This design was run with a modified .lib file in place of the original IHP SG13G2 PDK's. Gate delays, capacitances and power were changed (see the excerpt below), so these are not the results of the original IHP SG13G2. The PDK's .lef, .gds and wire RC files are unchanged.

--- src/rtl/gf180mcu_as_ex_mcu7t5v0__trans_arb.sv ---
// Round-robin arbiter for a shared transmission-gate bus, with break-before-make
// dead time between owners and optional hold-time preemption.
module gf180mcu_as_ex_mcu7t5v0__trans_arb #(
  parameter int NREQ        = 4,
  parameter int DEAD_CYCLES = 2,
  parameter int MAX_HOLD    = 16
) (
  input  logic            CLK,
  input  logic            RST,
  input  logic [NREQ-1:0] REQ,
  output logic [NREQ-1:0] GNT,
  output logic [NREQ-1:0] EN,
  output logic [NREQ-1:0] ENB,
  output logic            BUSY
);

  localparam int IW = $clog2(NREQ);
  localparam int DW = $clog2(DEAD_CYCLES + 1);
  localparam int HW = (MAX_HOLD > 0) ? $clog2(MAX_HOLD + 1) : 1;
  localparam logic [DW-1:0] DEAD_LOAD = DW'(DEAD_CYCLES - 1);
  localparam logic [HW-1:0] HOLD_MAX  = HW'(MAX_HOLD);
  localparam logic [IW-1:0] LAST_IDX  = IW'(NREQ - 1);

  typedef enum logic [1:0] {
    IDLE = 2'd0,
    BBM  = 2'd1,
    ON   = 2'd2
  } state_t;

  state_t          state_r, state_nxt_s;
  logic [IW-1:0]   ptr_r, ptr_nxt_s;
  logic [IW-1:0]   win_r, win_nxt_s;
  logic [DW-1:0]   dead_r, dead_nxt_s;
  logic [HW-1:0]   hold_r, hold_nxt_s, hold_inc_s;
  logic [NREQ-1:0] gnt_r, gnt_nxt_s;
  logic [NREQ-1:0] enb_r;
  logic            busy_r;
  logic [NREQ-1:0] win_oh_s;
  logic            preempt_s;

  // First requester at or after ptr, wrapping modulo NREQ.
  function automatic logic [IW-1:0] rr_pick(input logic [NREQ-1:0] req,
                                            input logic [IW-1:0]   ptr);
    logic [IW-1:0] pick;
    logic [IW-1:0] cand;
    logic          found;
    int            idx;
    pick  = ptr;
    found = 1'b0;
    for (int i = 0; i < NREQ; i++) begin
      idx = int'(ptr) + i;
      if (idx >= NREQ) idx = idx - NREQ;
      cand = idx[IW-1:0];
      if (!found && req[cand]) begin
        pick  = cand;
        found = 1'b1;
      end
    end
    return pick;
  endfunction

  assign win_oh_s   = {{(NREQ-1){1'b0}}, 1'b1} << win_r;
  assign hold_inc_s = (hold_r == HOLD_MAX) ? hold_r : hold_r + 1'b1;
  // Preempt once the owner has completed MAX_HOLD ON cycles and someone else waits.
  assign preempt_s  = (HOLD_MAX != {HW{1'b0}}) && (hold_inc_s == HOLD_MAX) &&
                      (|(REQ & ~win_oh_s));

  // Next-state and next-output logic for the IDLE/BBM/ON sequence.
  always_comb begin
    state_nxt_s = state_r;
    ptr_nxt_s   = ptr_r;
    win_nxt_s   = win_r;
    dead_nxt_s  = dead_r;
    hold_nxt_s  = hold_r;
    gnt_nxt_s   = gnt_r;
    case (state_r)
      IDLE: begin
        gnt_nxt_s = {NREQ{1'b0}};
        if (|REQ) begin
          win_nxt_s   = rr_pick(REQ, ptr_r);
          dead_nxt_s  = DEAD_LOAD;
          state_nxt_s = BBM;
        end else begin
          state_nxt_s = IDLE;
        end
      end
      BBM: begin
        if (!REQ[win_r]) begin
          state_nxt_s = IDLE;
          dead_nxt_s  = {DW{1'b0}};
        end else if (dead_r == {DW{1'b0}}) begin
          state_nxt_s = ON;
          gnt_nxt_s   = win_oh_s;
          hold_nxt_s  = {HW{1'b0}};
        end else begin
          dead_nxt_s  = dead_r - 1'b1;
        end
      end
      ON: begin
        if (!REQ[win_r] || preempt_s) begin
          state_nxt_s = IDLE;
          gnt_nxt_s   = {NREQ{1'b0}};
          hold_nxt_s  = {HW{1'b0}};
          ptr_nxt_s   = (win_r == LAST_IDX) ? {IW{1'b0}} : win_r + 1'b1;
        end else begin
          hold_nxt_s  = hold_inc_s;
        end
      end
      default: begin
        state_nxt_s = IDLE;
        gnt_nxt_s   = {NREQ{1'b0}};
        dead_nxt_s  = {DW{1'b0}};
        hold_nxt_s  = {HW{1'b0}};
      end
    endcase
  end

  // State and registered outputs; reset opens every gate without waiting for CLK.
  always_ff @(posedge CLK or posedge RST) begin
    if (RST) begin
      state_r <= IDLE;
      ptr_r   <= {IW{1'b0}};
      win_r   <= {IW{1'b0}};
      dead_r  <= {DW{1'b0}};
      hold_r  <= {HW{1'b0}};
      gnt_r   <= {NREQ{1'b0}};
      enb_r   <= {NREQ{1'b1}};
      busy_r  <= 1'b0;
    end else begin
      state_r <= state_nxt_s;
      ptr_r   <= ptr_nxt_s;
      win_r   <= win_nxt_s;
      dead_r  <= dead_nxt_s;
      hold_r  <= hold_nxt_s;
      gnt_r   <= gnt_nxt_s;
      enb_r   <= ~gnt_nxt_s;
      busy_r  <= (state_nxt_s != IDLE);
    end
  end

  assign GNT  = gnt_r;
  assign EN   = gnt_r;
  assign ENB  = enb_r;
  assign BUSY = busy_r;

endmodule

--- config.mk ---
export PLATFORM = ihp-sg13g2
export DESIGN_NAME = gf180mcu_as_ex_mcu7t5v0__trans_arb
export DESIGN_NICKNAME = d
export VERILOG_FILES = /design/src/rtl/gf180mcu_as_ex_mcu7t5v0__trans_arb.sv
export SDC_FILE = /design/constraint.sdc
export NUM_CORES = 1
export LEC_CHECK = 0
export BUFFER_PORTS_ARGS = -buffer_cell sg13g2_buf_2
export CAP_MARGIN = 40
export CELL_PAD_IN_SITES_DETAIL_PLACEMENT = 1
export CELL_PAD_IN_SITES_GLOBAL_PLACEMENT = 2
export CORE_MARGIN = 24
export CORE_UTILIZATION = 33
export DETAILED_ROUTE_END_ITERATION = 7
export LIB_FILES = /design/modified/sg13g2_stdcell_typ_1p20V_25C.lib
export PLACE_DENSITY_LB_ADDON = 0.1
export SETUP_SLACK_MARGIN = 0.05
export SLEW_MARGIN = 25
export SYNTH_ARGS = -nofsm -noshare
export SYNTH_HDL_FRONTEND = slang
export SYNTH_SLANG_ARGS = --single-unit
--- constraint.sdc ---
create_clock -name CLK -period 1.95 [get_ports CLK]
set_input_delay 0.0975 -clock CLK [delete_from_list [all_inputs] [get_ports CLK]]
set_output_delay 0.0975 -clock CLK [all_outputs]
set_load 0.02 [all_outputs]
--- ihp-sg13g2_excerpts/config.mk ---
# Excerpt of ihp-sg13g2/config.mk
# The design's config.mk overrides what is set with ?=.
export DONT_USE_CELLS += \
sg13g2_lgcp_1 \
sg13g2_sighold \
sg13g2_slgcp_1 \
sg13g2_dfrbp_2
export CORE_MARGIN ?= 17.5
export PLACE_DENSITY ?= 0.65
export MIN_ROUTING_LAYER    ?= Metal2
export MAX_ROUTING_LAYER    ?= Metal5
--- ihp-sg13g2_excerpts/tech.lef ---
# Excerpt of ihp-sg13g2/lef/sg13g2_tech.lef
LAYER Metal1
  TYPE ROUTING ;
  DIRECTION HORIZONTAL ;
  PITCH 0.42 ;
  WIDTH 0.16 ;
END Metal1
LAYER Metal2
  TYPE ROUTING ;
  DIRECTION VERTICAL ;
  PITCH 0.48 ;
  WIDTH 0.20 ;
END Metal2
LAYER Metal3
  TYPE ROUTING ;
  DIRECTION HORIZONTAL ;
  PITCH 0.42 ;
  WIDTH 0.20 ;
END Metal3
LAYER Metal4
  TYPE ROUTING ;
  DIRECTION VERTICAL ;
  PITCH 0.48 ;
  WIDTH 0.20 ;
END Metal4
LAYER Metal5
  TYPE ROUTING ;
  DIRECTION HORIZONTAL ;
  PITCH 0.42 ;
  WIDTH 0.20 ;
END Metal5
# Excerpt of ihp-sg13g2/lef/sg13g2_stdcell.lef
SITE CoreSite
  CLASS CORE ;
  SIZE 0.48 BY 3.78 ;
END CoreSite
--- ihp-sg13g2_excerpts/setRC.tcl ---
# Excerpt of ihp-sg13g2/setRC.tcl
# Resistance in kohm and capacitance in pF, per um of wire. Final timing uses extracted values instead.
set_layer_rc -layer Metal2 -resistance 2.53519E-03 -capacitance 1.69121E-04
set_layer_rc -layer Metal3 -resistance 1.54329E-03 -capacitance 1.82832E-04
set_layer_rc -layer Metal4 -resistance 6.31424E-04 -capacitance 1.66454E-04
set_layer_rc -layer Metal5 -resistance 6.84051E-04 -capacitance 8.57431E-05
set_wire_rc -signal -resistance 2.07259E-03 -capacitance 1.73072E-04
set_wire_rc -clock -resistance 2.48603E-03 -capacitance 1.44812E-04
--- ihp-sg13g2_excerpts/modified/cells.lib ---
/* modified .lib: these are not the original PDK's values */
/* An excerpt, not the whole library; the values are the modified ones that the flow read. Cells:
   for some kinds of gate, the type with the most instances after synthesis of the first run. Some
   cells of the worst setup path after synthesis of the first run are included. Some of that path's
   arcs have their delay table, with only the index points near the path's slews and loads. Of an
   arc's conditions, only those that set its delay on the path are kept. The other tables are
   samples, cut to their first index points. Everything else is left out. */
/* /design/modified/sg13g2_stdcell_typ_1p20V_25C.lib (modified) */
library (sg13g2_stdcell_typ_1p20V_25C) {
  delay_model : table_lookup;
  capacitive_load_unit (1,pf);
  leakage_power_unit : "1pW";
  time_unit : "1ns";
  voltage_unit : "1V";
  nom_voltage : 1.2;
  power_lut_template (POWER_7x7ds1) {
    variable_1 : input_transition_time;
    variable_2 : total_output_net_capacitance;
  }
  lu_table_template (TIMING_DELAY_7x7ds1) {
    variable_1 : input_net_transition;
    variable_2 : total_output_net_capacitance;
  }
  power_lut_template (passive_POWER_7x1ds1) {
    variable_1 : input_transition_time;
  }
  cell (sg13g2_a21o_1) {
    area : 12.7008;
    pin (X) {
      direction : "output";
      function : "((A1*A2)+B1)";
      timing () {
        related_pin : "A2";
        timing_sense : positive_unate;
        timing_type : combinational;
        when : "!B1";
        cell_fall (TIMING_DELAY_7x7ds1) {
          index_1 ("0.0966, 0.174, 0.3294");
          index_2 ("0.001, 0.0234");
          values ( \
            "0.160801, 0.240269", \
            "0.187335, 0.268482", \
            "0.226932, 0.311795" \
          );
        }
      }
    }
    pin (A1) {
      direction : "input";
      capacitance : 0.00323392;
    }
    pin (A2) {
      direction : "input";
      capacitance : 0.00334073;
    }
    pin (B1) {
      direction : "input";
      capacitance : 0.00313164;
    }
  }
  cell (sg13g2_a21oi_1) {
    area : 9.072;
    cell_leakage_power : 59.528;
    pin (Y) {
      direction : "output";
      function : "!((A1*A2)+B1)";
      internal_power () {
        related_pin : "B1";
        rise_power (POWER_7x7ds1) {
          index_1 ("0.0186, 0.0966");
          index_2 ("0.001, 0.0234, 0.039");
          values ( \
            "0.00341741, 0.00409925, 0.00403636", \
            "0.00332683, 0.00372002, 0.00379321" \
          );
        }
      }
    }
    pin (A1) {
      direction : "input";
      capacitance : 0.00358656;
    }
    pin (A2) {
      direction : "input";
      capacitance : 0.00362889;
    }
    pin (B1) {
      direction : "input";
      capacitance : 0.00342517;
    }
  }
  cell (sg13g2_and2_1) {
    area : 9.072;
    cell_leakage_power : 78.4377;
    pin (X) {
      direction : "output";
      function : "(A*B)";
      timing () {
        related_pin : "A";
        timing_sense : positive_unate;
        timing_type : combinational;
        cell_rise (TIMING_DELAY_7x7ds1) {
          index_1 ("0.0186, 0.0966, 0.174");
          index_2 ("0.001, 0.0234, 0.039");
          values ( \
            "0.102761, 0.209377, 0.277117", \
            "0.152655, 0.26078, 0.328402", \
            "0.185397, 0.294802, 0.362774" \
          );
        }
      }
    }
    pin (A) {
      direction : "input";
      capacitance : 0.00251713;
    }
    pin (B) {
      direction : "input";
      capacitance : 0.00251076;
    }
  }
  cell (sg13g2_buf_1) {
    area : 7.2576;
    cell_leakage_power : 82.7377;
    pin (X) {
      direction : "output";
      function : "A";
      timing () {
        related_pin : "A";
        timing_sense : positive_unate;
        timing_type : combinational;
        cell_rise (TIMING_DELAY_7x7ds1) {
          index_1 ("0.0186, 0.0966, 0.174");
          index_2 ("0.001, 0.0234, 0.039");
          values ( \
            "0.0651082, 0.151063, 0.208147", \
            "0.108696, 0.195489, 0.252666", \
            "0.135962, 0.22372, 0.280789" \
          );
        }
      }
    }
    pin (A) {
      direction : "input";
      capacitance : 0.00294241;
    }
  }
  cell (sg13g2_dfrbpq_1) {
    area : 48.9888;
    cell_leakage_power : 362.466;
    pin (Q) {
      direction : "output";
      function : "IQ";
      timing () {
        related_pin : "CLK";
        timing_sense : non_unate;
        timing_type : rising_edge;
        cell_rise (TIMING_DELAY_7x7ds1) {
          index_1 ("0.0186, 0.0966");
          index_2 ("0.001, 0.0234");
          values ( \
            "0.207895, 0.294669", \
            "0.257864, 0.345404" \
          );
        }
      }
    }
    pin (CLK) {
      direction : "input";
      capacitance : 0.00365598;
      internal_power () {
        rise_power (passive_POWER_7x1ds1) {
          index_1 ("0.0186, 0.0966");
          values ( \
            "0.0107154, 0.0103407" \
          );
        }
      }
    }
    pin (D) {
      direction : "input";
      capacitance : 0.0018739;
    }
    pin (RESET_B) {
      direction : "input";
      capacitance : 0.00671439;
    }
    ff (IQ,IQN) {
      clear : "RESET_B'";
      clocked_on : "CLK";
      next_state : "D";
    }
  }
  cell (sg13g2_inv_1) {
    area : 5.4432;
    cell_leakage_power : 36.5419;
    pin (Y) {
      direction : "output";
      function : "!(A)";
      timing () {
        related_pin : "A";
        timing_sense : negative_unate;
        timing_type : combinational;
        cell_rise (TIMING_DELAY_7x7ds1) {
          index_1 ("0.0186, 0.0966");
          index_2 ("0.001, 0.0234, 0.039");
          values ( \
            "0.0380447, 0.157059, 0.237053", \
            "0.0736918, 0.235651, 0.318833" \
          );
        }
      }
    }
    pin (A) {
      direction : "input";
      capacitance : 0.00298215;
    }
  }
  cell (sg13g2_mux2_1) {
    area : 18.144;
    cell_leakage_power : 157.657;
    pin (X) {
      direction : "output";
      function : "(!S*A0)+(S*A1)";
      timing () {
        related_pin : "A0";
        timing_sense : positive_unate;
        timing_type : combinational;
        cell_rise (TIMING_DELAY_7x7ds1) {
          index_1 ("0.0186, 0.0966, 0.174");
          index_2 ("0.001, 0.0234, 0.039");
          values ( \
            "0.105757, 0.200291, 0.259712", \
            "0.153296, 0.248276, 0.307826", \
            "0.185647, 0.281822, 0.341564" \
          );
        }
      }
    }
    pin (A0) {
      direction : "input";
      capacitance : 0.00339227;
    }
    pin (A1) {
      direction : "input";
      capacitance : 0.00351922;
    }
    pin (S) {
      direction : "input";
      capacitance : 0.00616138;
    }
  }
  cell (sg13g2_nand2_1) {
    area : 7.2576;
    cell_leakage_power : 47.9349;
    pin (Y) {
      direction : "output";
      function : "!(A*B)";
    }
    pin (A) {
      direction : "input";
      capacitance : 0.00274163;
    }
    pin (B) {
      direction : "input";
      capacitance : 0.00282921;
    }
  }
  cell (sg13g2_nand4_1) {
    area : 10.8864;
    pin (Y) {
      direction : "output";
      function : "!(A*B*C*D)";
      timing () {
        related_pin : "C";
        timing_sense : negative_unate;
        timing_type : combinational;
        cell_fall (TIMING_DELAY_7x7ds1) {
          index_1 ("0.0186, 0.0966, 0.174");
          index_2 ("0.001, 0.0234");
          values ( \
            "0.151252, 0.491088", \
            "0.200244, 0.548365", \
            "0.234477, 0.598155" \
          );
        }
      }
    }
    pin (A) {
      direction : "input";
      capacitance : 0.00272748;
    }
    pin (B) {
      direction : "input";
      capacitance : 0.00285982;
    }
    pin (C) {
      direction : "input";
      capacitance : 0.00287762;
    }
    pin (D) {
      direction : "input";
      capacitance : 0.00284937;
    }
  }
  cell (sg13g2_nor2_1) {
    area : 7.2576;
    cell_leakage_power : 55.5587;
    pin (Y) {
      direction : "output";
      function : "!(A+B)";
    }
    pin (A) {
      direction : "input";
      capacitance : 0.00276702;
    }
    pin (B) {
      direction : "input";
      capacitance : 0.00265634;
    }
  }
  cell (sg13g2_nor2_2) {
    area : 10.8864;
    pin (Y) {
      direction : "output";
      function : "!(A+B)";
      timing () {
        related_pin : "B";
        timing_sense : negative_unate;
        timing_type : combinational;
        cell_rise (TIMING_DELAY_7x7ds1) {
          index_1 ("0.174, 0.3294");
          index_2 ("0.001, 0.0234");
          values ( \
            "0.0733323, 0.190703", \
            "0.090615, 0.241896" \
          );
        }
      }
    }
    pin (A) {
      direction : "input";
      capacitance : 0.00528102;
    }
    pin (B) {
      direction : "input";
      capacitance : 0.00509993;
    }
  }
  cell (sg13g2_o21ai_1) {
    area : 9.072;
    cell_leakage_power : 112.71;
    pin (Y) {
      direction : "output";
      function : "!((A1+A2)*B1)";
      timing () {
        related_pin : "A2";
        timing_sense : negative_unate;
        timing_type : combinational;
        cell_rise (TIMING_DELAY_7x7ds1) {
          index_1 ("0.0966, 0.174");
          index_2 ("0.001, 0.0234, 0.039");
          values ( \
            "0.139757, 0.400667, 0.571948", \
            "0.172582, 0.456004, 0.627982" \
          );
        }
        cell_fall (TIMING_DELAY_7x7ds1) {
          index_1 ("0.0186, 0.0966");
          index_2 ("0.001, 0.0234");
          values ( \
            "0.0625226, 0.21254", \
            "0.0994793, 0.268298" \
          );
        }
      }
      internal_power () {
        related_pin : "B1";
        rise_power (POWER_7x7ds1) {
          index_1 ("0.0186, 0.0966, 0.174");
          index_2 ("0.001, 0.0234");
          values ( \
            "0.00258921, 0.00337439", \
            "0.00235473, 0.00301353", \
            "0.00258143, 0.00279237" \
          );
        }
      }
    }
    pin (A1) {
      direction : "input";
      capacitance : 0.00337155;
    }
    pin (A2) {
      direction : "input";
      capacitance : 0.0033406;
    }
    pin (B1) {
      direction : "input";
      capacitance : 0.00320963;
    }
  }
  cell (sg13g2_or2_1) {
    area : 9.072;
    cell_leakage_power : 80.4265;
    pin (X) {
      direction : "output";
      function : "(A+B)";
      timing () {
        related_pin : "A";
        timing_sense : positive_unate;
        timing_type : combinational;
        cell_rise (TIMING_DELAY_7x7ds1) {
          index_1 ("0.0186, 0.0966, 0.174");
          index_2 ("0.001, 0.0234, 0.039");
          values ( \
            "0.106533, 0.231224, 0.313313", \
            "0.176772, 0.302453, 0.384641", \
            "0.222069, 0.349393, 0.431504" \
          );
        }
      }
    }
    pin (A) {
      direction : "input";
      capacitance : 0.00308594;
    }
    pin (B) {
      direction : "input";
      capacitance : 0.0028714;
    }
  }
  cell (sg13g2_xor2_1) {
    area : 14.5152;
    cell_leakage_power : 116.435;
    pin (X) {
      direction : "output";
      function : "(A^B)";
      timing () {
        related_pin : "A";
        timing_sense : non_unate;
        timing_type : combinational;
        cell_rise (TIMING_DELAY_7x7ds1) {
          index_1 ("0.0186, 0.0966");
          index_2 ("0.001, 0.0234");
          values ( \
            "0.0863275, 0.28028", \
            "0.128389, 0.328937" \
          );
        }
      }
    }
    pin (A) {
      direction : "input";
      capacitance : 0.0052282;
    }
    pin (B) {
      direction : "input";
      capacitance : 0.00467341;
    }
  }
}
(results with the modified .lib)
# Cells and area after synthesis of the first run, for the excerpt's cell types
synth_cell_usage:
  columns: ["cell", "count", "total_area_um2"]
  rows:
  - ["dfrbpq_1", 22, 1077.8]
  - ["o21ai_1", 11, 99.8]
  - ["a21oi_1", 10, 90.7]
  - ["a21o_1", 9, 114.3]
  - ["nand2_1", 9, 65.3]
  - ["nor2_1", 9, 65.3]
  - ["inv_1", 9, 49.0]
  - ["and2_1", 5, 45.4]
  - ["buf_1", 5, 36.3]
  - ["mux2_1", 4, 72.6]
  - ["nand4_1", 3, 32.7]
  - ["or2_1", 2, 18.1]
  - ["xor2_1", 1, 14.5]
  - ["nor2_2", 1, 10.9]
  - ["types not in the excerpt (14)", 35, 380.9]
  - ["total", 135, 2173.6]

# Slew, load and delay along the worst setup path after synthesis of the first run
# Ideal clock, no wire load.
synth_path_start:
  path_type: "reg2reg"
  launch_clk_at_ns: 0.0000
synth_arcs:
  columns: ["cell", "arc", "edge_in_out", "in_slew_ns", "load_pF", "cell_delay_ns", "t_out_ns"]
  rows:
  - ["dfrbpq_1", "CLK -> Q", "rise -> rise", 0.0000, 0.0232, 0.2820, 0.2820]
  - ["nand4_1", "C -> Y", "rise -> fall", 0.1364, 0.0077, 0.3249, 0.6068]
  - ["nor2_2", "B -> Y", "fall -> rise", 0.2499, 0.0063, 0.1134, 0.7203]
  - ["o21ai_1", "A2 -> Y", "rise -> fall", 0.0955, 0.0091, 0.1599, 0.8802]
  - ["o21ai_1", "A2 -> Y", "fall -> rise", 0.1356, 0.0216, 0.4068, 1.2870]
  - ["nand2_2", "A -> Y", "rise -> fall", 0.3980, 0.0197, 0.3114, 1.5983]
  - ["a21o_1", "A2 -> X", "fall -> fall", 0.2458, 0.0019, 0.2089, 1.8072]
synth_capture:
  arrival_time_ns: 1.8072
  required_time_ns: 1.7864
  path_slack_ns: -0.0208

(results with the modified .lib)
==> flow_metrics.py, run 1 <==
metrics = {
    "outcome": {
        "status": "finished, final reports clean",
    },
    "grt": {
        "grt_max_degree": 9,
        "grt-ovfl-total": 0,
        "grt_pass1_vias": 1120,
        "grt_usage_pct": 3.84,
        "antenna_found_initial": 0,
        "grt_pass1_wl_um": 7050,
    },
    "synth": {
        "yosysUniqueCellTypes": 28,
        "ys_top_cells_by_area": "dfrbpq_1, a21o_1, o21ai_1, a21oi_1, mux2_1",
        "synthesis.nets": 141,
        "yosysTopAreaCell": "dfrbpq_1",
        "netlist_area_um2": 2170,
        "ys_seq_area_share_pct": 49.6,
        "ys_ff_latch": 22,
        "syn_inst": 135,
        "ys_warn_count": 1,
        "netlist.area_leader.share_pct": 49.6,
        "synthFlopType": "dfrbpq_1",
        "avgSynthCellArea_um2": 16.1,
    },
    "flow_run": {
        "maxCapViolCount": 0,
    },
    "final_layout": {
        "final-seq-area_um2": 1090,
        "fin_area_um2": 2610,
        "layout_commonest_cell": "buf_2",
        "nets": 184,
        "drive_gt1_share_pct": 23.5,
        "n_antenna_cell": 0,
        "layout_common_cells": "buf_2, buf_1, dfrbpq_1",
        "nFillCells": 438,
        "area_delta_synth_final_pct": 20.0,
        "multi_input_comb_area_um2": 1020,
    },
    "cts": {
        "numCtsBuffers": 5,
        "clk_pin_slew_ns": 0.07,
        "h-tree-depth": 2,
        "cts_root_buffer": "buf_4",
        "clk_path_buf_depth": 2,
        "insertion_delay_ns": 0.27,
        "cts_tree": "done",
        "cts_sinks": 22,
        "postCtsHoldBufs": 0,
    },
    "setup_path": {
        "critical_path_required_ns": 2.05,
        "crit_fanout": 5,
        "crit_slowest_cell": "nand4_1",
        "worst_setup_path_start_kind": "flip-flop",
        "slowest_delay_ns": 0.33,
        "worstSetupEndpointType": "flip-flop",
        "cp.arrival_ns": 2.01,
        "crit_chain": "nand4_1, nor2_2, o21ai_1, o21ai_1, buf_2, a21o_1, o21ai_1",
        "path_class": "reg2reg",
        "ff2ff_path_depth": 7,
        "cp_common_cell": "o21ai_1",
    },
    "route": {
        "wl_per_cell_um": 24.7,
        "remaining_drc_errors": 0,
        "first_pass_iters": 4,
        "vias": 1047,
        "drtIter0Drc": 26,
        "wl_um": 4430,
        "vias_per_cell": 5.85,
        "drtAntennaViolNets": 0,
    },
    "sta": {
        "finalCritPeriodShare_pct": 97.8,
        "fin_crit_ns": 1.91,
        "fmax_ghz": 0.524,
        "hold_viol": 0,
        "relSlewSlack_pct": 84.7,
        "slew_viol_final": 0,
        "rsz0062_at_grt": "true",
        "setup_slack_ns": 0.0430,
        "skew_ns": 0.00744,
        "setup_viol": 0,
        "worstMarginPinSlew_ns": 0.383,
        "drv_fanout": 0,
    },
    "placement": {
        "gp_congestion": 0.481,
        "post-dp-hpwl_um": 3260,
        "place_ws_ns": -0.00814,
        "io_buffers": 18,
        "placed_area_um2": 2380,
    },
    "power": {
        "power_density_nw_per_um2": 651,
        "ir_drop_mv": 4.27,
        "power.leakage_nw": 133,
    },
    "floorplanning": {
        "die_h_um": 129,
        "boundaryPins": 19,
        "die_w_um": 129,
        "core_area_um2": 6130,
        "tap_cells": 0,
        "rows": 20,
        "start_util_pct": 35.4,
        "die-area_um2": 16700,
    },
    "worst_hold_path": {
        "hp-class": "in2async",
    },
}
final cells by class:
cell class	count	share of cell area, %
sequential	22	41.7
multi-input combinational	98	39.2
timing repair buffer	41	13.2
clock buffer	8	3.76
inverter	10	2.16
cells by family (layout without fill, tap and decap cells):
| group | Yosys count | after routing | synth area share [%] |
|---|---|---|---|
| multiplexers | 5 | 5 | 5.09 |
| AND/OR/NAND/NOR | 58 | 58 | 24.0 |
| XOR/XNOR | 1 | 1 | 0.668 |
| AO/OA/AOI/OAI | 34 | 34 | 16.4 |
| flip-flops | 22 | 22 | 49.6 |
| buffers and inverters | 15 | 59 | 4.26 |
worst max-delay path: cells and delay by family, from the launching register on:
| kind | cells | cell delay, ns |
|---|---|---|
| compound gates | 4 | 0.74 |
| simple gates | 2 | 0.47 |
| flops | 1 | 0.30 |
| buf+inv | 1 | 0.23 |
synth_stat cells (3+ instances only):
| cell | instances |
|---|---|
| a21o_1 | 9 |
| a21oi_1 | 10 |
| and2_1 | 5 |
| buf_1 | 5 |
| dfrbpq_1 | 22 |
| inv_1 | 9 |
| mux2_1 | 4 |
| nand2_1 | 9 |
| nand2b_1 | 5 |
| nand3_1 | 4 |
| nand4_1 | 3 |
| nor2_1 | 9 |
| nor2b_1 | 8 |
| nor3_1 | 4 |
| nor4_1 | 3 |
| o21ai_1 | 11 |
worst paths after layout:
check,from,end,slack [ns]
setup / recovery,hold_r[3],ENB[3],0.04
setup reg to reg,hold_r[3],ENB[3],0.04
hold / removal,RST,hold_r[2],0.28
min in group CLK,REQ[1],win_r[0],0.29
hold reg to reg,dead_r[1],dead_r[1],0.45
max in group asynchronous,RST,EN[2],1.15
power by group:
part / internal (mW) / switching (mW)
clock network: 0.110 / 0.124
registers: 0.772 / 0.0904
logic: 0.300 / 0.302
total: 1.18 / 0.517
layer usage:
metal   up-vias  GRT usage (%)  wire length, µm  part of all wire (%)
Metal1      575              -                -                     -
Metal2      470           9.64             2440                    55
Metal3        2           6.10             1980                    45
Metal4        0         0.0285                1                 0.023
Metal5        -              0                0                     0
metrics by stage:
step	util (%)	total power, mW	TNS (ns)	instances	hold slack [ns]
2_1_floorplan	-	1.27	0	135	0.353
3_3_place_gp	38.8	1.43	-0.0506	157	0.423
3_5_place_dp	38.8	1.44	-0.0104	157	0.437
4_1_cts	41.5	1.70	0	171	0.280
5_1_grt	42.5	1.81	-0.792	179	0.280
6_report	42.5	1.70	0	179	0.283
sequential cells by signal (all words and copies together) (netlist names):
register  cells
win_r         2
dead_r        2
ENB           4
EN            4
state_r       2
ptr_r         2
BUSY          1
hold_r        5
what timing repair did:
| item | in CTS | in global routing |
|---|---|---|
| gates resized for setup | 3 | 1 |
| pin swaps | 5 | 5 |
| setup buffers | 6 | 8 |
| setup endpoints to repair | 11 | 15 |
No activity file was read; power rests on OpenSTA's default activity.
==> inputs of run 2 (changes only) <==
- CORE_UTILIZATION: 33 -> 40
- clock period: 1.95 -> 2.4 ns (I/O delays scaled with it)
(results with the modified .lib)
==> run 2 against run 1 <==
  * Largest power group unchanged
  * Critical path depth fell by 1
  * Largest cell class unchanged
  * Non-clock buffer count fell by 19
  * Clock skew fell by 0.00099 ns
==> flow_metrics.py, run 2 (synthesis gave the netlist of run 1 again) <==
metrics = {
    "outcome": {
        "status": "finished, final reports clean",
    },
    "final_layout": {
        "area_delta_synth_final_pct": 11.4,
        "fin_area_um2": 2420,
        "final_cells": 159,
        "layout_commonest_cell": "dfrbpq_1",
        "top_register": "hold_r",
        "drive_gt1_share_pct": 18.9,
        "largest_reg_flops": 5,
        "final-seq-area_um2": 1080,
        "layout_common_cells": "dfrbpq_1, buf_2, o21ai_1",
        "n_antenna_cell": 0,
        "nets": 165,
        "multi_input_comb_area_um2": 1000,
        "layout.core_utilization_pct": 48.5,
        "nFillCells": 361,
    },
    "cts": {
        "cts_setup_buffers": 0,
        "numCtsBuffers": 5,
        "cts_root_buffer": "buf_4",
        "h-tree-depth": 2,
        "ctsResizeCount": 0,
        "clk_pin_slew_ns": 0.07,
        "insertion_delay_ns": 0.28,
        "cts_sinks": 22,
        "postCtsHoldBufs": 0,
        "clk_path_buf_depth": 2,
        "cts_tree": "done",
    },
    "floorplanning": {
        "die_w_um": 122,
        "rows": 18,
        "die_h_um": 122,
        "core_area_um2": 5000,
        "boundaryPins": 19,
        "start_util_pct": 43.5,
        "tap_cells": 0,
        "die-area_um2": 14800,
    },
    "placement": {
        "dp.cells": 152,
        "placed_area_um2": 2330,
        "place_ws_ns": 0.272,
        "gp_congestion": 0.475,
        "post-dp-hpwl_um": 3290,
        "io_buffers": 18,
    },
    "setup_path": {
        "crit_slowest_cell": "nand4_1",
        "crit_fanout": 8,
        "cp_common_cell": "o21ai_1",
        "critical_path_required_ns": 2.52,
        "path_buf_inv": 0,
        "crit_chain": "nand4_1, nor2_2, o21ai_1, o21ai_1, nand2_2, a21o_1",
        "cp_top_family": "simple AND/OR/NAND/NOR gates",
        "worst_setup_path_start_kind": "flip-flop",
        "slowest_delay_ns": 0.40,
        "cp.arrival_ns": 2.19,
        "path_class": "reg2reg",
        "cp.depth": 6,
        "worstSetupEndpointType": "flip-flop",
        "ff2ff_path_depth": 6,
    },
    "sta": {
        "fmax_ghz": 0.483,
        "rsz0062_at_grt": "false",
        "relSlewSlack_pct": 82.9,
        "holdWs_ns": 0.321,
        "worstMarginPinSlew_ns": 0.429,
        "setup_tns_ns": 0,
        "fin_crit_ns": 2.07,
        "finalCritPeriodShare_pct": 86.3,
        "hold_viol": 0,
        "skew_ns": 0.00645,
        "drv_fanout": 0,
        "slew_viol_final": 0,
        "setup_slack_ns": 0.329,
        "setup_viol": 0,
    },
    "grt": {
        "antenna_found_initial": 0,
        "grt_pass1_wl_um": 6990,
        "grt_pass1_vias": 1116,
        "grt-ovfl-total": 0,
        "grt_max_degree": 9,
        "grt_usage_pct": 4.31,
    },
    "power": {
        "power.leakage_nw": 97.7,
        "ir_drop_mv": 5.29,
        "finalPower_mw": 1.32,
        "power_density_nw_per_um2": 547,
    },
    "flow_run": {
        "maxCapViolCount": 0,
    },
    "route": {
        "drtAntennaViolNets": 0,
        "drtIter0Drc": 37,
        "remaining_drc_errors": 0,
        "first_pass_iters": 4,
        "vias_per_cell": 6.50,
        "wl_per_cell_um": 26.6,
        "vias": 1033,
        "wl_um": 4230,
    },
    "worst_hold_path": {
        "hold_depth": 4,
        "hp-class": "in2reg",
    },
}
[run 2: changes by cell type in the layout (fill, tap and decap cells not counted)]
| cell | before | now |
|---|---|---|
| a21oi_2 | 1 | 0 |
| buf_2 | 24 | 20 |
| nor4_2 | 1 | 0 |
| buf_4 | 6 | 5 |
| dfrbpq_2 | 5 | 1 |
| dfrbpq_1 | 17 | 21 |
| nand2_1 | 8 | 9 |
| nor4_1 | 2 | 3 |
| nand2_2 | 2 | 1 |
| buf_1 | 19 | 4 |
| a21oi_1 | 9 | 10 |
[run 2: final timing paths]
path | from | endpoint | slack, ns
max | hold_r[0] | ENB[1] | 0.33
min | REQ[1] | win_r[0] | 0.32
max reg2reg | hold_r[0] | ENB[1] | 0.33
min reg2reg | dead_r[1] | dead_r[1] | 0.45
max in group asynchronous | RST | hold_r[3] | 1.38
min in group asynchronous | RST | BUSY | 0.54
[run 2: power breakdown]
| group | total, mW | switching, mW | internal (mW) |
|---|---|---|---|
| registers | 0.705 | 0.0800 | 0.625 |
| logic | 0.436 | 0.224 | 0.212 |
| clock network | 0.184 | 0.0984 | 0.0852 |
[run 2: layout make-up]
type	instances	share of cell area, %
clock buffer	7	3.75
inverter	10	2.32
timing repair buffer	22	7.94
sequential	22	44.6
multi-input combinational	98	41.4
[run 2: layer usage]
| layer | part of all wire (%) | vias up | wire (µm) | GRT usage [%] |
|---|---|---|---|---|
| Metal5 | 0 | - | 0 | 0 |
| Metal2 | 54 | 485 | 2280 | 10.9 |
| Metal3 | 45 | 14 | 1920 | 6.85 |
| Metal4 | 0.73 | 0 | 31 | 0 |
| Metal1 | - | 534 | - | - |
[run 2: tightest hold or removal path: cells and delay by family]
kind / cells / cell delay, ns
compound gates: 1 / 0.09
buf+inv: 1 / 0.11
mux: 1 / 0.15
simple gates: 1 / 0.08
==> inputs of run 3 (changes only) <==
--- a/config.mk
+++ b/config.mk
@@ -14,2 +14,3 @@
 export DETAILED_ROUTE_END_ITERATION = 7
+export GPL_TIMING_DRIVEN = 0
 export LIB_FILES = /design/modified/sg13g2_stdcell_typ_1p20V_25C.lib
--- a/constraint.sdc
+++ b/constraint.sdc
@@ -3,2 +3,2 @@
 set_output_delay 0.12 -clock CLK [all_outputs]
-set_load 0.02 [all_outputs]
+set_load 0.01 [all_outputs]
(results with the modified .lib)
==> run 3 against run 2 <==
  * Sequential share of layout area decreased by 1.4 points
  * Combinational power increased by 2%
  * Maximum frequency decreased by 5.5%
  * Routed wire length decreased by 0.17%
  * Final cell count increased by 5.7%
  * Sequential power about the same
  * Clock-buffer cell count unchanged
  * Non-clock buffer count increased by 9
  * Critical path depth increased by 1
  * Clock power about the same
  * Die area unchanged
  * Largest cell class unchanged
==> flow_metrics.py, run 3 (synthesis gave the netlist of run 1 again) <==
metrics = {
    "setup_path": {
        "path_class": "reg2reg",
        "path_buf_inv": 1,
        "crit_fanout": 8,
        "crit_chain": "nand4_1, nor2_2, o21ai_1, o21ai_1, buf_1, a21o_1, o21ai_1",
        "worst_setup_path_start_kind": "flip-flop",
        "cp.arrival_ns": 2.30,
        "cp_common_cell": "o21ai_1",
        "slowest_delay_ns": 0.43,
        "worstSetupEndpointType": "flip-flop",
        "cp_top_family": "compound AO/OA/AOI/OAI gates",
        "critical_path_required_ns": 2.51,
        "crit_slowest_cell": "nand4_1",
    },
    "sta": {
        "slew_viol_final": 0,
        "rsz0062_at_grt": "true",
        "holdWs_ns": 0.348,
        "hold_viol": 0,
        "drv_fanout": 0,
        "skew_ns": 0.00938,
        "relSlewSlack_pct": 85.7,
        "fmax_ghz": 0.456,
        "setup_tns_ns": 0,
        "finalCritPeriodShare_pct": 91.3,
        "setup_viol": 0,
        "fin_crit_ns": 2.19,
        "worstMarginPinSlew_ns": 0.359,
    },
    "final_layout": {
        "drive_gt1_share_pct": 19.0,
        "area_delta_synth_final_pct": 15.0,
        "top_register": "hold_r",
        "final-seq-area_um2": 1080,
        "nets": 174,
        "layout_common_cells": "dfrbpq_1, buf_2, o21ai_1, buf_1, a21oi_1",
        "n_antenna_cell": 0,
        "nFillCells": 357,
        "largest_reg_flops": 5,
        "multi_input_comb_area_um2": 1000,
        "final_cells": 168,
        "layout.core_utilization_pct": 50.0,
    },
    "grt": {
        "grt_usage_pct": 4.18,
        "grt-ovfl-total": 0,
        "grt_max_degree": 9,
        "antenna_found_initial": 0,
        "grt_pass1_vias": 1100,
        "grt_pass1_wl_um": 6780,
    },
    "route": {
        "first_pass_iters": 4,
        "wl_per_cell_um": 25.1,
        "vias_per_cell": 6.17,
        "remaining_drc_errors": 0,
        "drtIter0Drc": 63,
        "wl_um": 4220,
        "vias": 1037,
        "drtAntennaViolNets": 0,
    },
    "floorplanning": {
        "tap_cells": 0,
        "start_util_pct": 43.5,
        "die_h_um": 122,
        "rows": 18,
        "die-area_um2": 14800,
        "die_w_um": 122,
        "boundaryPins": 19,
        "core_area_um2": 5000,
    },
    "power": {
        "power.leakage_nw": 94.1,
        "power_density_nw_per_um2": 532,
        "ir_drop_mv": 3.02,
    },
    "flow_run": {
        "maxCapViolCount": 0,
    },
    "worst_hold_path": {
        "hp-class": "in2reg",
    },
    "cts": {
        "cts_tree": "done",
        "cts_sinks": 22,
        "cts_root_buffer": "buf_4",
        "clk_pin_slew_ns": 0.07,
        "clk_path_buf_depth": 2,
        "insertion_delay_ns": 0.28,
        "numCtsBuffers": 5,
        "h-tree-depth": 2,
    },
    "placement": {
        "dp.cells": 158,
        "io_buffers": 18,
        "gp_congestion": 0.477,
        "post-dp-hpwl_um": 3160,
    },
    "outcome": {
        "status": "finished, final reports clean",
    },
}
==> run 3: cell count changes in the layout (fill, tap and decap cells not counted) <==
cell | before | now
buf_1 | 4 | 11
buf_2 | 20 | 21
buf_4 | 5 | 6
inv_2 | 1 | 0
inv_4 | 0 | 1
==> run 3: path summary, 6_finish.rpt <==
kind	startpoint	to	slack, ns	depth (start not counted)
max in group asynchronous	RST	ENB[0]	1.51	4
min reg2reg	dead_r[1]	dead_r[1]	0.44	1
min	REQ[1]	win_r[0]	0.35	4
min in group asynchronous	RST	state_r[1]	0.41	3
max reg2reg	hold_r[0]	EN[3]	0.21	7
max	hold_r[0]	EN[3]	0.21	7
==> run 3: timing repair <==
action | CTS | global route
gates resized for setup | 0 | 2
endpoints found under the setup margin | 6 | 14
pin swaps | 1 | 1
setup buffers | 1 | 2
hold buffers | 0 | 0
==> run 3: area by class of cell <==
class | instances | area share [%]
Buffer | 5 | 1.45
Clock buffer | 7 | 3.63
Inverter | 10 | 2.39
Multi-Input combinational cell | 98 | 40.1
Sequential cell | 22 | 43.2
Timing Repair Buffer | 26 | 9.22
==> run 3: per-layer routing <==
| layer | global-route usage, % | routed length, µm | part of all wire [%] |
|---|---|---|---|
| Metal4 | 0 | 30 | 0.71 |
| Metal2 | 10.7 | 2330 | 55 |
| Metal5 | 0 | 0 | 0 |
| Metal3 | 6.52 | 1860 | 44 |
==> run 3: where the power goes <==
| part | switching, mW | internal (mW) | total [mW] |
|---|---|---|---|
| clock | 0.0976 | 0.0852 | 0.183 |
| combinational | 0.212 | 0.231 | 0.443 |
| sequential | 0.0786 | 0.625 | 0.704 |
==> run 3: per-stage QoR <==
| step | power (mW) | cell area, µm² | setup slack (ns) |
|---|---|---|---|
| 2_1_floorplan | 1.01 | 2170 | 0.429 |
| 3_3_place_gp | 1.12 | 2340 | -0.0394 |
| 3_5_place_dp | 1.14 | 2370 | -0.0950 |
| 4_1_cts | 1.32 | 2470 | 0.115 |
| 5_1_grt | 1.41 | 2500 | 0.0403 |
| 6_report | 1.33 | 2500 | 0.208 |
==> run 3: tightest hold or removal path: stages <==
cell     delay [ns]
buf_2          0.11
nor2_1         0.08
a21oi_1        0.11
mux2_1         0.16
